$ cat config.mk
export PLATFORM = asap7
export DESIGN_NAME = serial_adder_flat
export DESIGN_NICKNAME = d
export VERILOG_FILES = /design/src/rtl/serial_adder_if.sv /design/src/rtl/serial_adder.sv /design/src/flat_wrapper.sv
export SDC_FILE = /design/constraint.sdc
export NUM_CORES = 1
export LEC_CHECK = 0
export BUFFER_PORTS_ARGS = -buffer_cell BUFx2_ASAP7_75t_R
export CAP_MARGIN = 20
export CORE_MARGIN = 1
export CORE_UTILIZATION = 61
export CORNER = BC
export CTS_BUF_LIST = BUFx4_ASAP7_75t_R BUFx8_ASAP7_75t_R BUFx16f_ASAP7_75t_R
export CTS_CLUSTER_DIAMETER = 25
export DETAILED_ROUTE_END_ITERATION = 12
export GPL_TIMING_DRIVEN = 0
export PLACE_DENSITY_LB_ADDON = 0.2
export SLEW_MARGIN = 5
export SYNTH_ARGS = -nofsm -noshare
export SYNTH_HDL_FRONTEND = slang
export SYNTH_SLANG_ARGS = --single-unit
$ cat constraint.sdc
# times in ps, capacitances in fF
create_clock -name clk -period 230 [get_ports clk]
set_input_delay 34.5 -clock clk [delete_from_list [all_inputs] [get_ports clk]]
set_output_delay 34.5 -clock clk [all_outputs]
set_load 0.5 [all_outputs]
$ cat src/rtl/serial_adder_if.sv
// Start/busy/done handshake bundle for the bit-serial adder.
// Carries operands, mode and the registered result.
interface serial_adder_if #(
    parameter int WIDTH = 8
) ();
    logic             start;
    logic [WIDTH-1:0] a;
    logic [WIDTH-1:0] b;
    logic             cin;
    logic             sub;
    logic             busy;
    logic             done;
    logic [WIDTH-1:0] sum;
    logic             cout;
    logic             ovf;

    modport master (
        output start, a, b, cin, sub,
        input  busy, done, sum, cout, ovf
    );

    modport slave (
        input  start, a, b, cin, sub,
        output busy, done, sum, cout, ovf
    );
endinterface

$ cat src/rtl/serial_adder.sv
// Bit-serial add/subtract: one full-adder cell plus a carry flop.
// Processes one bit per clock, LSB first, with a start/busy/done handshake.
module serial_adder #(
    parameter int WIDTH = 8
) (
    input logic          clk,
    input logic          rst,
    serial_adder_if.slave bus
);
    localparam int CW = $clog2(WIDTH);

    typedef enum logic [1:0] {
        IDLE,
        RUN,
        DONE
    } state_t;

    state_t state_q, state_d;

    logic [WIDTH-1:0] op_a_q, op_b_q, res_q, sum_q;
    logic [CW-1:0]    cnt_q;
    logic             carry_q, cout_q, ovf_q;
    logic             s_bit, c_bit, last;

    assign s_bit = op_a_q[0] ^ op_b_q[0] ^ carry_q;
    assign c_bit = (op_a_q[0] & op_b_q[0]) |
                   (op_a_q[0] & carry_q) |
                   (op_b_q[0] & carry_q);
    assign last  = (cnt_q == CW'(WIDTH - 1));

    always_ff @(posedge clk) begin
        if (rst) state_q <= IDLE;
        else     state_q <= state_d;
    end

    always_comb begin
        state_d = state_q;
        unique case (state_q)
            IDLE:    if (bus.start) state_d = RUN;
            RUN:     if (last) state_d = DONE;
            DONE:    state_d = IDLE;
            default: state_d = IDLE;
        endcase
    end

    always_comb begin
        bus.busy = 1'b0;
        bus.done = 1'b0;
        unique case (state_q)
            RUN:     bus.busy = 1'b1;
            DONE:    bus.done = 1'b1;
            default: ;
        endcase
    end

    // Subtract is a + ~b + 1, so the mode folds into operand and carry load.
    always_ff @(posedge clk) begin
        if (rst) begin
            op_a_q  <= '0;
            op_b_q  <= '0;
            res_q   <= '0;
            cnt_q   <= '0;
            carry_q <= 1'b0;
            sum_q   <= '0;
            cout_q  <= 1'b0;
            ovf_q   <= 1'b0;
        end else begin
            unique case (state_q)
                IDLE: begin
                    if (bus.start) begin
                        op_a_q  <= bus.a;
                        op_b_q  <= bus.sub ? ~bus.b : bus.b;
                        carry_q <= bus.sub ? 1'b1 : bus.cin;
                        cnt_q   <= '0;
                    end
                end
                RUN: begin
                    op_a_q  <= op_a_q >> 1;
                    op_b_q  <= op_b_q >> 1;
                    res_q   <= {s_bit, res_q[WIDTH-1:1]};
                    carry_q <= c_bit;
                    cnt_q   <= cnt_q + 1'b1;
                    if (last) begin
                        sum_q  <= {s_bit, res_q[WIDTH-1:1]};
                        cout_q <= c_bit;
                        // carry_q here is the carry into the MSB
                        ovf_q  <= carry_q ^ c_bit;
                    end
                end
                default: ;
            endcase
        end
    end

    assign bus.sum  = sum_q;
    assign bus.cout = cout_q;
    assign bus.ovf  = ovf_q;
endmodule

$ cat src/flat_wrapper.sv
// flat-port wrapper written by rule: the top's interface ports become plain ports
module serial_adder_flat 
#(
    parameter int WIDTH = 8
)
  (clk, rst, bus_start, bus_a, bus_b, bus_cin, bus_sub, bus_busy, bus_done, bus_sum, bus_cout, bus_ovf);
  serial_adder_if #(.WIDTH(WIDTH)) bus_i ();
  input logic clk;
  input logic rst;
  input wire logic [$bits(bus_i.start)-1:0] bus_start;
  input wire logic [$bits(bus_i.a)-1:0] bus_a;
  input wire logic [$bits(bus_i.b)-1:0] bus_b;
  input wire logic [$bits(bus_i.cin)-1:0] bus_cin;
  input wire logic [$bits(bus_i.sub)-1:0] bus_sub;
  output wire logic [$bits(bus_i.busy)-1:0] bus_busy;
  output wire logic [$bits(bus_i.done)-1:0] bus_done;
  output wire logic [$bits(bus_i.sum)-1:0] bus_sum;
  output wire logic [$bits(bus_i.cout)-1:0] bus_cout;
  output wire logic [$bits(bus_i.ovf)-1:0] bus_ovf;
  assign bus_i.start = bus_start;
  assign bus_i.a = bus_a;
  assign bus_i.b = bus_b;
  assign bus_i.cin = bus_cin;
  assign bus_i.sub = bus_sub;
  assign bus_busy = bus_i.busy;
  assign bus_done = bus_i.done;
  assign bus_sum = bus_i.sum;
  assign bus_cout = bus_i.cout;
  assign bus_ovf = bus_i.ovf;
  serial_adder #(.WIDTH(WIDTH)) u_core (.clk(clk), .rst(rst), .bus(bus_i));
endmodule
* After elaboration in Yosys (flattened, before gate mapping)
Index checks and enable logic that the tools add are counted.
Widths: inputs -> output; s select.
** Storage, ports and cells
- Bits in registers :: 40
- Input bits :: 21
- Output and inout bits :: 12
- Word-level logic and storage cells :: 44
** Operators by class
- Add/subtract/negate cells :: 1
- Eq/ne operators :: 5
- Muxes and demuxes :: 15
- Bitwise gates (word level) :: 9
- Reductions and logical operators :: 5
** Operators with widths (count)
- $pmux 8 s2 :: 2
- $mux 8 :: 3
- $not 8->8 :: 1
- $pmux 3 s2 :: 1
- $reduce_and 2->1 :: 3
- $mux 1 :: 4
- $mux 2 :: 2
- $pmux 2 s2 :: 1
- $add 3x1->3 const B :: 1
- $and 1x1->1 :: 3
- $eq 3x3->1 const B :: 1
- $mux 3 :: 1
- $xor 1x1->1 :: 3
- $eq 2x1->1 const B :: 1
- $eq 2x2->1 const B :: 1
- $logic_not 2->1 :: 1
- $ne 2x1->1 const B :: 1
- $ne 2x2->1 const B :: 1
- $or 1x1->1 :: 2
- $pmux 1 s2 :: 1
- $reduce_bool 2->1 :: 1

* Logic depth before layout (Yosys ltp)
Gate-level depths: netlist of the first run.
- Word-level depth :: 4
- Mapped depth :: 7
- Mapped depth without buffers :: 5

* Least setup slack after synthesis of the first run
Ideal clock, no wire load.
- Path kind :: register to register
- Start :: register u_core.cnt_q[0]
- End :: register u_core.ovf_q, in the netlist u_core.bus.ovf
- Setup time :: 15.2 ps
- Arrival time :: 140.4 ps
- Required time :: 214.8 ps
- Path slack :: 74.4 ps
- Cell stages (with the launch flop) :: 6
- Path buffers :: 1
- Clock period less this slack :: 155.6 ps
- Cell sequence :: DFFHQNx1 OR3x1 OR3x2 BUFx6f NAND2x1 OA211x2
** On the way
- Cells in the longest elaborated chain, start to end :: 2
** RTL lines
- from (decl) :: RTL line serial_adder.sv:21 : logic [CW-1:0] cnt_q;
- from (signal assigned) :: RTL line serial_adder.sv:82 : cnt_q <= cnt_q + 1'b1;
- $eq 3x3->1 :: RTL line serial_adder.sv:29 : assign last = (cnt_q == CW'(WIDTH - 1));
- $reduce_and 2->1 (no line)
- to (signal assigned) :: RTL line serial_adder.sv:87 : ovf_q <= carry_q ^ c_bit;
- to (decl) :: RTL line serial_adder.sv:22 : logic carry_q, cout_q, ovf_q;
No other way between the ends.
A chain may end at the register's enable or synchronous reset.

* Worst setup path after layout of the first run
- Start :: register u_core.state_q[0]
- End :: output port bus_busy
** On the way
- Cells in the longest elaborated chain, start to end :: 2
** RTL lines
- from (decl) :: RTL line serial_adder.sv:18 : state_t state_q, state_d;
- from (signal assigned) :: RTL line serial_adder.sv:33 : else state_q <= state_d;
- $eq 2x1->1 :: RTL line serial_adder.sv:49 : unique case (state_q)
- $mux 1 :: RTL line serial_adder.sv:49
- to (decl) :: RTL line flat_wrapper.sv:15 : output wire logic [$bits(bus_i.busy)-1:0] bus_busy;
No other way between the ends.

==> results of run 1 <==
[worst paths after layout]
path,start,endpoint,slack (ps)
hold / removal,bus_a[2],u_core.op_a_q[2]$_SDFFE_PP0P_,11
setup / recovery,u_core.state_q[0]$_SDFFE_PP0P_,bus_busy,37
hold reg to reg,u_core.op_a_q[5]$_SDFFE_PP0P_,u_core.op_a_q[5]$_SDFFE_PP0P_,41
setup reg to reg,u_core.cnt_q[0]$_SDFFE_PP0P_,u_core.bus.sum[2]$_SDFFE_PP0P_,67
[power breakdown]
part	switching [uW]	total, uW	internal (uW)
Clock	87.1	163	75.4
Sequential	7.08	282	275
Combinational	47.1	100	53.1
[layout by cell type (no fill, tap or decap), drive strengths merged]
| cell type | instances |
|---|---|
| BUF | 50 |
| INV | 40 |
| DFFHQN | 39 |
| OA211 | 20 |
| NAND2 | 18 |
| AO21 | 11 |
| XOR2 | 9 |
| OA21 | 8 |
| AOI221 | 6 |
| AO222 | 6 |
| AND2 | 6 |
| OR3 | 5 |
| NOR2 | 3 |
| AND3 | 3 |
| AO22 | 2 |
| OAI21 | 1 |
| AOI211 | 1 |
| AOI21 | 1 |
| AO32 | 1 |
| OR4 | 1 |
| FA | 1 |
[logic make-up (layout without fill, tap and decap cells)]
family	count (synthesis)	in the layout	share of synthesized area [%]
compound gates	57	57	27.0
flops	39	39	42.8
fa+ha+maj	1	1	0.768
simple gates	36	36	12.7
xor+xnor	9	9	5.43
buf+inv	51	90	11.4
[state kept, by name, summed over array words and instances (netlist names), 2 cells and up]
name / flops
u_core.op_a_q: 8
u_core.bus.sum: 8
u_core.cnt_q: 3
u_core.op_b_q: 8
u_core.state_q: 2
u_core.res_q: 7
[cell type report]
cell class                      count  area [sq um]
Tap cell                           48          1.40
Buffer                             13          1.30
Inverter                           38          1.74
Sequential cell                    39          11.4
Clock buffer                        6         0.685
Fill cell                         224          11.3
Timing Repair Buffer               31          2.26
Clock inverter                      2         0.131
Multi-Input combinational cell    103          12.2
[critical path: stages, from the launching register on]
cell	delay, ps
DFFHQNx1	41
BUFx6f	17
INVx3	6
BUFx6f	15
NAND2x2	13
INVx3	8
BUFx2	14
[stage by stage]
stage,std cells,total power [uW]
4_1_cts,280,545
6_report,280,545
3_5_place_dp,272,391
2_1_floorplan,193,374
3_3_place_gp,272,389
5_1_grt,280,557
[metal layers]
metal	share of wire, %	up-vias
M5	4.4	0
M1	-	723
M6	0	0
M3	51	84
M4	7.3	21
M7	0	-
M2	37	943
==> impl_metrics.csv, run 1 <==
group,metric,value,unit
global_route,grt_usage,7.92,%
global_route,grt-ovfl-total,0,
floorplan,die-height,8.60,um
critical_path,startpoint_type,"register",
synth,yosysTopAreaCell,"DFFHQNx1",
floorplan,core,42.3,sq um
finish,diodes,0,
status,outcome,"complete, no violations",
synth,syn_nets,215,
power,leakagePower,0.0193,uW
critical_path,worstSetupEndpointType,"primary output",
clocking,clock_latency,42,ps
placed_design,place_congestion,0.479,
detailed_routing,vias_per_cell,6.33,
detailed_routing,drc,0,
clocking,post_cts_resized,0,
detailed_routing,routed_wl,451,um
clocking,cts_tree,"built",
critical_path,reg2reg_depth,5,
placed_design,io_buffers,31,
timing,min_period,193,ps
min_path,hold_path.class,"input port to register",
timing,drv_slew,0,
clocking,clkSinkCount,39,
finish,syn_to_final_growth,16.8,%
floorplan,die_x,8.60,um
critical_path,crit_required,196,ps
timing,whs,10.7,ps
clocking,cts_buffers,5,
floorplan,rows,24,
floorplan,start_util,62.8,%
synth,async_reset_ff_share,0,%
timing,maxSlewHeadroom,83.9,%
synth,ys_types,29,
clocking,clk_path_buf_depth,2,
finish,stdcell_area,31.1,sq um
detailed_routing,vias,1771,
detailed_routing,wl_m2,167,um
detailed_routing,drt_pre_antenna_iters,4,
clocking,htree_num_levels,2,
finish,final_nets,253,
timing,hold_viol,0,
critical_path,path_class,"register to primary output",
synth,synthTopCellsByCount,"DFFHQNx1, INVx1, OA211x2, NAND2x1, AO21x1",
synth,netlist_area,26.6,sq um
placed_design,dpl-instance-area,30.3,sq um
detailed_routing,dr_wl_m4,33,um
global_route,grt_pass1_wl,779,um
global_route,grt_max_degree,13,
finish,drive_gt1_share,46.1,%
clocking,holdBufCountCts,0,
global_route,grt_pass1_vias,1825,
placed_design,hpwl,342,um
global_route,m4_usage,2.58,%
synth,seq_area_frac_synth,42.8,%
synth,synth_cells,193,
global_route,use_m2,16.0,%
synth,ys_ff_latch,39,
floorplan,die-area,74.0,sq um
finish,final_core_utilization,73.4,%
critical_path,cp.arrival,158,ps
global_route,top_usage_layer,"M3",
timing,setup-violations-final,0,
synth,netlist.area_leader.share,42.8,%
timing,worst_clock_skew,2.97,ps
power,powerDensity,17500,mW/mm^2
timing,finalSetupTns,0,ps
floorplan,pin_count,33,
timing,final.period_utilization,83.9,%
detailed_routing,drt_iter0_drc,38,
detailed_routing,ant_nets,0,
critical_path,crit_fanout,10,
detailed_routing,wl_per_cell,1.61,um
synth,synth.most_common_cell,"DFFHQNx1",
global_route,grt_util_m3,16.7,%
synth,synth-main-ff-cell,"DFFHQNx1",
detailed_routing,wl_m3,230,um
clocking,cts_root_buf,"BUFx4",
synth,avgSynthCellArea,0.138,sq um
clocking,cts_setup_buffers,0,
clocking,clk_pin_slew,18,ps
synth,netlist_top_cells_area,"DFFHQNx1, OA211x2, INVx1, NAND2x1, XOR2x2",
timing,tightest_slew,51.5,ps
job,drv_cap,0,
min_path,whs_path_depth,3,
timing,finalWorstSetupSlack,37.1,ps
timing,fmax,5180,MHz
placed_design,place_worst_setup_slack,65.5,ps
synth,ys_warn_count,1,
power,ir_drop,0.00426,V
timing,rsz0062_at_grt,"no",
Power figures use the tool's default switching activity.
==> run 2, diff against run 1 <==
--- a/config.mk
+++ b/config.mk
@@ -5,10 +5,11 @@
 export SDC_FILE = /design/constraint.sdc
 export NUM_CORES = 1
 export LEC_CHECK = 0
+export ABC_AREA = 1
 export BUFFER_PORTS_ARGS = -buffer_cell BUFx2_ASAP7_75t_R
 export CAP_MARGIN = 20
 export CORE_MARGIN = 1
-export CORE_UTILIZATION = 61
+export CORE_UTILIZATION = 58
 export CORNER = BC
 export CTS_BUF_LIST = BUFx4_ASAP7_75t_R BUFx8_ASAP7_75t_R BUFx16f_ASAP7_75t_R
 export CTS_CLUSTER_DIAMETER = 25
==> constraint.sdc (replaced) <==
# times in ps, capacitances in fF
create_clock -name clk -period 200 [get_ports clk]
set_input_delay 30 -clock clk [delete_from_list [all_inputs] [get_ports clk]]
set_output_delay 30 -clock clk [all_outputs]
set_load 0.5 [all_outputs]
==> run 2 against run 1 <==
Compared with the run above: combinational power rose by 57%; first-iteration DRC count is 21% lower; non-clock buffer count up 2; via count rose by 12%; critical path type unchanged; critical endpoint unchanged.
==> impl_metrics.csv, run 2 <==
group,metric,value,unit
global_route,grt_pass1_wl,831,um
critical_path,cp_num_buf_inv,3,
timing,maxSlewHeadroom,84.3,%
floorplan,die_x,9.41,um
finish,drive_gt1_share,27.6,%
synth,synthTopCellsByCount,"NAND2x1, DFFHQNx1, AOI21x1, INVx1, NOR2x1",
critical_path,cp_top_family,"flip-flops",
timing,finalWorstSetupSlack,13.9,ps
detailed_routing,wl_m3,231,um
critical_path,worstSetupEndpointType,"primary output",
global_route,grt_pass1_vias,1952,
synth,synth_comb_area_leader,"simple AND/OR/NAND/NOR gates",
finish,syn_to_final_growth,15.2,%
floorplan,die-height,9.41,um
placed_design,dpl-instance-area,35.6,sq um
placed_design,place_worst_setup_slack,28.6,ps
job,drv_cap,0,
detailed_routing,drt_iter0_drc,30,
finish,final_nets,302,
global_route,grt-ovfl-total,0,
detailed_routing,ant_nets,0,
synth,synth_cells,240,
clocking,clkSinkCount,39,
min_path,hold_path.class,"input port to register",
timing,setup-violations-final,0,
clocking,cts_buffers,5,
detailed_routing,drc,0,
critical_path,cp_slowest_cell,"DFFHQNx1",
power,ir_drop,0.00660,V
synth,async_reset_ff_share,0,%
timing,drv_slew,0,
synth,ys_ff_latch,39,
timing,tightest_slew,50.1,ps
synth,netlist.area_leader.share,35.7,%
critical_path,crit_required,170,ps
timing,worst_clock_skew,2.26,ps
critical_path,cp.arrival,156,ps
detailed_routing,wl_m2,200,um
critical_path,path_class,"register to primary output",
status,outcome,"complete, no violations",
clocking,clk_path_buf_depth,2,
critical_path,critical_path.max_stage_delay,54,ps
clocking,cts_tree,"built",
timing,min_period,186,ps
timing,hold_viol,0,
floorplan,pin_count,33,
critical_path,startpoint_type,"register",
critical_path,crit_fanout,10,
finish,final_core_utilization,68.6,%
synth,syn_nets,262,
synth,netlist_area,31.9,sq um
finish,stdcell_area,36.7,sq um
detailed_routing,wl_per_cell,1.44,um
synth,avgSynthCellArea,0.133,sq um
power,powerDensity,18700,mW/mm^2
finish,diodes,0,
floorplan,rows,27,
floorplan,die-area,88.6,sq um
synth,synth_xor_area_share,4.53,%
power,leakagePower,0.0226,uW
placed_design,hpwl,360,um
synth,synth.most_common_cell,"NAND2x1",
floorplan,core,53.5,sq um
synth,seq_area_frac_synth,35.7,%
detailed_routing,vias_per_cell,5.97,
placed_design,io_buffers,30,
timing,rsz0062_at_grt,"no",
floorplan,start_util,59.6,%
clocking,htree_num_levels,2,
synth,yosysTopAreaCell,"DFFHQNx1",
detailed_routing,vias,1989,
clocking,cts_root_buf,"BUFx4",
synth,synth-main-ff-cell,"DFFHQNx1",
finish,layout_common_cells,"NAND2x1, DFFHQNx1, AOI21x1, BUFx2, INVx1",
detailed_routing,drt_pre_antenna_iters,4,
clocking,clk_pin_slew,17,ps
critical_path,path_cells,"INVx2 -> NOR2x2 -> BUFx12f -> BUFx2",
timing,finalSetupTns,0,ps
clocking,clock_latency,41,ps
global_route,grt_usage,7.27,%
synth,ys_warn_count,1,
synth,synth_adder_area_share,0.640,%
detailed_routing,routed_wl,481,um
synth,ys_types,24,
synth,netlist_top_cells_area,"DFFHQNx1, AOI21x1, NAND2x1, NAND3x1, OAI21x1",
synth,synth-compound-area-share,21.8,%
placed_design,place_congestion,0.526,
detailed_routing,dr_wl_m4,31,um
synth,synth-simple-area-share,26.8,%
global_route,grt_max_degree,12,
timing,final.period_utilization,93.1,%
finish,layout_commonest_cell,"NAND2x1",
timing,fmax,5370,MHz
-- run 2: cell types whose count changed after synthesis, moves of 7 or more --
cell,previous run,this run
AOI21x1,1,37
NAND3x1,0,11
NAND2x1,17,44
OAI21x1,1,12
XNOR2x2,0,7
XOR2x2,9,2
NOR2x1,3,14
OA211x2,20,0
-- run 2: worst paths after layout --
| kind | slack [ps] | from | cells past startpoint | endpoint |
|---|---|---|---|---|
| setup reg to reg | 38 | u_core.state_q[0]$_SDFFE_PP0P_ | 6 | u_core.op_b_q[4]$_SDFFE_PP0P_ |
| hold / removal | 1 | bus_a[0] | 3 | u_core.op_a_q[0]$_SDFFE_PP0P_ |
| hold reg to reg | 36 | u_core.bus.sum[4]$_SDFFE_PP0P_ | 1 | u_core.bus.sum[4]$_SDFFE_PP0P_ |
| setup / recovery | 14 | u_core.state_q[1]$_SDFFE_PP0P_ | 4 | bus_busy |
-- run 2: per-stage QoR --
stage | hold slack [ps] | instances | total power (uW)
6_report | 1.39 | 333 | 688
5_1_grt | 0.312 | 333 | 705
4_1_cts | 1.33 | 332 | 690
3_5_place_dp | 36.3 | 324 | 496
3_3_place_gp | 35.8 | 324 | 495
2_1_floorplan | 30.9 | 240 | 475
-- run 2: worst register-to-register path, stage by stage (launching register included) --
cell	delay, ps
DFFHQNx2	61
INVx8	18
NAND2x2	18
BUFx6f	23
NAND2x1	15
NAND2x1	8
AOI21x1	9
-- run 2: per-layer routing --
layer	share of wire, %	GRT usage, %	vias up
M1	-	-	829
M2	42	16.3	1071
M3	48	13.6	60
M4	6.4	2.98	29
M5	3.7	2.58	0
M6	0	0	0
M7	0	0	-
-- run 2: repair_timing --
action | CTS | global route
setup endpoints to repair | 1 | 0
setup buffers | 1 | 0
hold endpoints to repair | 1 | 1
hold buffers | 1 | 1
gates resized for setup | 1 | 0
-- run 2: report_power, final --
part           switching (uW)  internal (uW)
registers                13.4            317
logic                    89.8           67.3
clock network            95.5            105
total                     199            489
-- run 2: cell families (layout without fill, tap and decap cells) --
group,Yosys count,count (layout)
compound gates,62,62
xor+xnor,9,9
fa+ha+maj,1,1
buf+inv,46,85
flops,39,39
simple gates,83,83
-- run 2: final cells by class --
cell class | instances | area [sq um]
Buffer | 13 | 1.76
Inverter | 33 | 1.59
Fill cell | 299 | 16.8
Clock buffer | 6 | 0.831
Timing Repair Buffer | 33 | 2.42
Sequential cell | 39 | 11.4
Tap cell | 54 | 1.57
Multi-Input combinational cell | 155 | 17.2
==> run 3, diff against run 2 <==
--- a/config.mk
+++ b/config.mk
@@ -9,13 +9,14 @@
 export BUFFER_PORTS_ARGS = -buffer_cell BUFx2_ASAP7_75t_R
 export CAP_MARGIN = 20
 export CORE_MARGIN = 1
-export CORE_UTILIZATION = 58
+export CORE_UTILIZATION = 62
 export CORNER = BC
 export CTS_BUF_LIST = BUFx4_ASAP7_75t_R BUFx8_ASAP7_75t_R BUFx16f_ASAP7_75t_R
 export CTS_CLUSTER_DIAMETER = 25
 export DETAILED_ROUTE_END_ITERATION = 12
 export GPL_TIMING_DRIVEN = 0
 export PLACE_DENSITY_LB_ADDON = 0.2
+export RECOVER_POWER = 100
 export SLEW_MARGIN = 5
 export SYNTH_ARGS = -nofsm -noshare
 export SYNTH_HDL_FRONTEND = slang
==> constraint.sdc (replaced) <==
# times in ps, capacitances in fF
create_clock -name clk -period 215 [get_ports clk]
set_input_delay 32.25 -clock clk [delete_from_list [all_inputs] [get_ports clk]]
set_output_delay 32.25 -clock clk [all_outputs]
set_load 0.5 [all_outputs]
==> run 3 against run 2 <==
Compared with the run above: sequential power is 7.0% lower; via count is 0.70% lower; largest cell class unchanged; largest power group unchanged; wire length is 0.83% lower; flip-flop and latch count stayed put.
==> impl_metrics.csv, run 3 (synthesis results as in run 2) <==
group,metric,value,unit
critical_path,startpoint_type,"register",
detailed_routing,vias,1975,
global_route,grt_max_degree,13,
clocking,htree_num_levels,2,
global_route,grt_pass1_wl,817,um
clocking,post_cts_resized,1,
clocking,cts_root_buf,"BUFx4",
clocking,clk_pin_slew,18,ps
detailed_routing,vias_per_cell,5.98,
timing,rsz0062_at_grt,"no",
critical_path,reg2reg_slack,18,ps
critical_path,cp_num_buf_inv,2,
clocking,clock_latency,42,ps
critical_path,path_cells,"NOR2x2 -> BUFx12f -> BUFx2",
power,finalPower,649,uW
critical_path,crit_fanout,10,
finish,layout_common_cells,"NAND2x1, BUFx2, DFFHQNx1, AOI21x1, INVx1",
floorplan,rows,26,
clocking,cts_buffers,5,
finish,diodes,0,
detailed_routing,wl_m3,212,um
min_path,whs_path_depth,3,
detailed_routing,drc,0,
power,powerDensity,18100,mW/mm^2
timing,hold_viol,0,
clocking,cts_tree,"built",
clocking,holdBufCountCts,0,
critical_path,cp_top_family,"flip-flops",
detailed_routing,routed_wl,477,um
floorplan,die-area,84.1,sq um
min_path,hold_end,"u_core.op_a_q[7]$_SDFFE_PP0P_",
timing,finalSetupTns,0,ps
timing,setup-violations-final,0,
power,ir_drop,0.00437,V
finish,final_nets,299,
floorplan,die-height,9.17,um
global_route,grt-ovfl-total,0,
critical_path,reg2reg_depth,6,
critical_path,path_depth,3,
clocking,clkSinkCount,39,
detailed_routing,drt_iter0_drc,9,
critical_path,critical_path.max_stage_delay,58,ps
finish,drive_gt1_share,25.9,%
min_path,hold_start,"bus_a[7]",
clocking,cts_setup_buffers,0,
timing,fmax,4940,MHz
floorplan,start_util,63.7,%
critical_path,worstSetupEndpointType,"primary output",
finish,layout_commonest_cell,"NAND2x1",
finish,syn_to_final_growth,12.3,%
placed_design,io_buffers,30,
detailed_routing,drt_pre_antenna_iters,3,
critical_path,r2r-start,"u_core.state_q[1]$_SDFFE_PP0P_",
detailed_routing,wl_m2,205,um
power,leakagePower,0.0213,uW
critical_path,crit_required,183,ps
global_route,grt_usage,7.46,%
timing,tightest_slew,74.9,ps
timing,worst_clock_skew,2.51,ps
critical_path,path_class,"register to primary output",
timing,final.period_utilization,94.1,%
job,drv_cap,0,
clocking,clk_path_buf_depth,2,
detailed_routing,dr_wl_m4,33,um
global_route,grt_pass1_vias,1957,
critical_path,cp.arrival,170,ps
placed_design,place_congestion,0.529,
timing,maxSlewHeadroom,76.6,%
detailed_routing,wl_per_cell,1.45,um
finish,fillers,277,
detailed_routing,ant_nets,0,
floorplan,die_x,9.17,um
timing,drv_slew,0,
critical_path,timing.rr.end,"u_core.op_b_q[0]$_SDFFE_PP0P_",
placed_design,hpwl,352,um
floorplan,pin_count,33,
critical_path,cp_slowest_cell,"DFFHQNx2",
floorplan,core,50.0,sq um
min_path,hold_path.class,"input port to register",
timing,min_period,202,ps
status,outcome,"complete, no violations",
==> run 3: power breakdown <==
| part | total, uW | switching, uW | internal (uW) | leakage [uW] |
|---|---|---|---|---|
| Clock | 203 | 93.6 | 110 | 0.000815 |
| Sequential | 307 | 12.3 | 294 | 0.00638 |
| Combinational | 139 | 81.5 | 57.2 | 0.0141 |
| Total | 649 | 187 | 461 | 0.0213 |
==> run 3: metrics by stage <==
| step | cell area, sq um | hold WS, ps | setup slack [ps] | util, % | cells |
|---|---|---|---|---|---|
| 5_1_grt | 35.8 | 2.27 | 9.18 | 71.5 | 330 |
| 6_report | 35.8 | 1.71 | 12.8 | 71.5 | 330 |
| 4_1_cts | 36.6 | 1.44 | 8.38 | 73.1 | 330 |
| 3_3_place_gp | 35.6 | 35.8 | 42.6 | 71.1 | 322 |
| 2_1_floorplan | 31.9 | 33.1 | 53.6 | - | 240 |
| 3_5_place_dp | 35.6 | 36.2 | 41.9 | 71.1 | 322 |
==> run 3: worst max-delay path by stage <==
stage	start	endpoint	slack [ps]
global route	u_core.state_q[0]$_SDFFE_PP0P_	bus_busy	9
finish	u_core.state_q[0]$_SDFFE_PP0P_	bus_busy	13
global placement	u_core.state_q[0]$_SDFFE_PP0P_	bus_busy	43
detailed placement	u_core.state_q[0]$_SDFFE_PP0P_	bus_busy	42
floorplan	u_core.state_q[0]$_SDFFE_PP0P_	u_core.res_q[6]$_SDFFE_PP0P_	54
CTS	u_core.state_q[0]$_SDFFE_PP0P_	bus_busy	8
==> run 3: cell type report <==
class	instances	area (sq um)	area share, %
inverters	33	1.57	4.40
clock buffers	7	0.933	2.61
multi-input cells	155	16.9	47.3
repair buffers	30	2.19	6.11
well taps	52	1.52	4.24
plain buffers	13	1.22	3.42
flip-flops and latches	39	11.4	31.8
clock inverters	1	0.0583	0.163
==> run 3: layer usage <==
layer  vias to the layer above  track usage (%)  part of all wire (%)
M6                           0                0                     0
M1                         826                -                     -
M5                           0             3.45                   5.5
M3                          89             13.7                    44
M4                          26             2.97                   6.9
M7                           -                0                     0
M2                        1034             16.4                    43
==> run 3: worst register-to-register path, stage delays in order (launching register included) <==
cell	delay [ps]
DFFHQNx1	47
BUFx2	36
OAI21x1	22
BUFx2	28
BUFx2	34
NAND2x1	19
AOI21x1	9
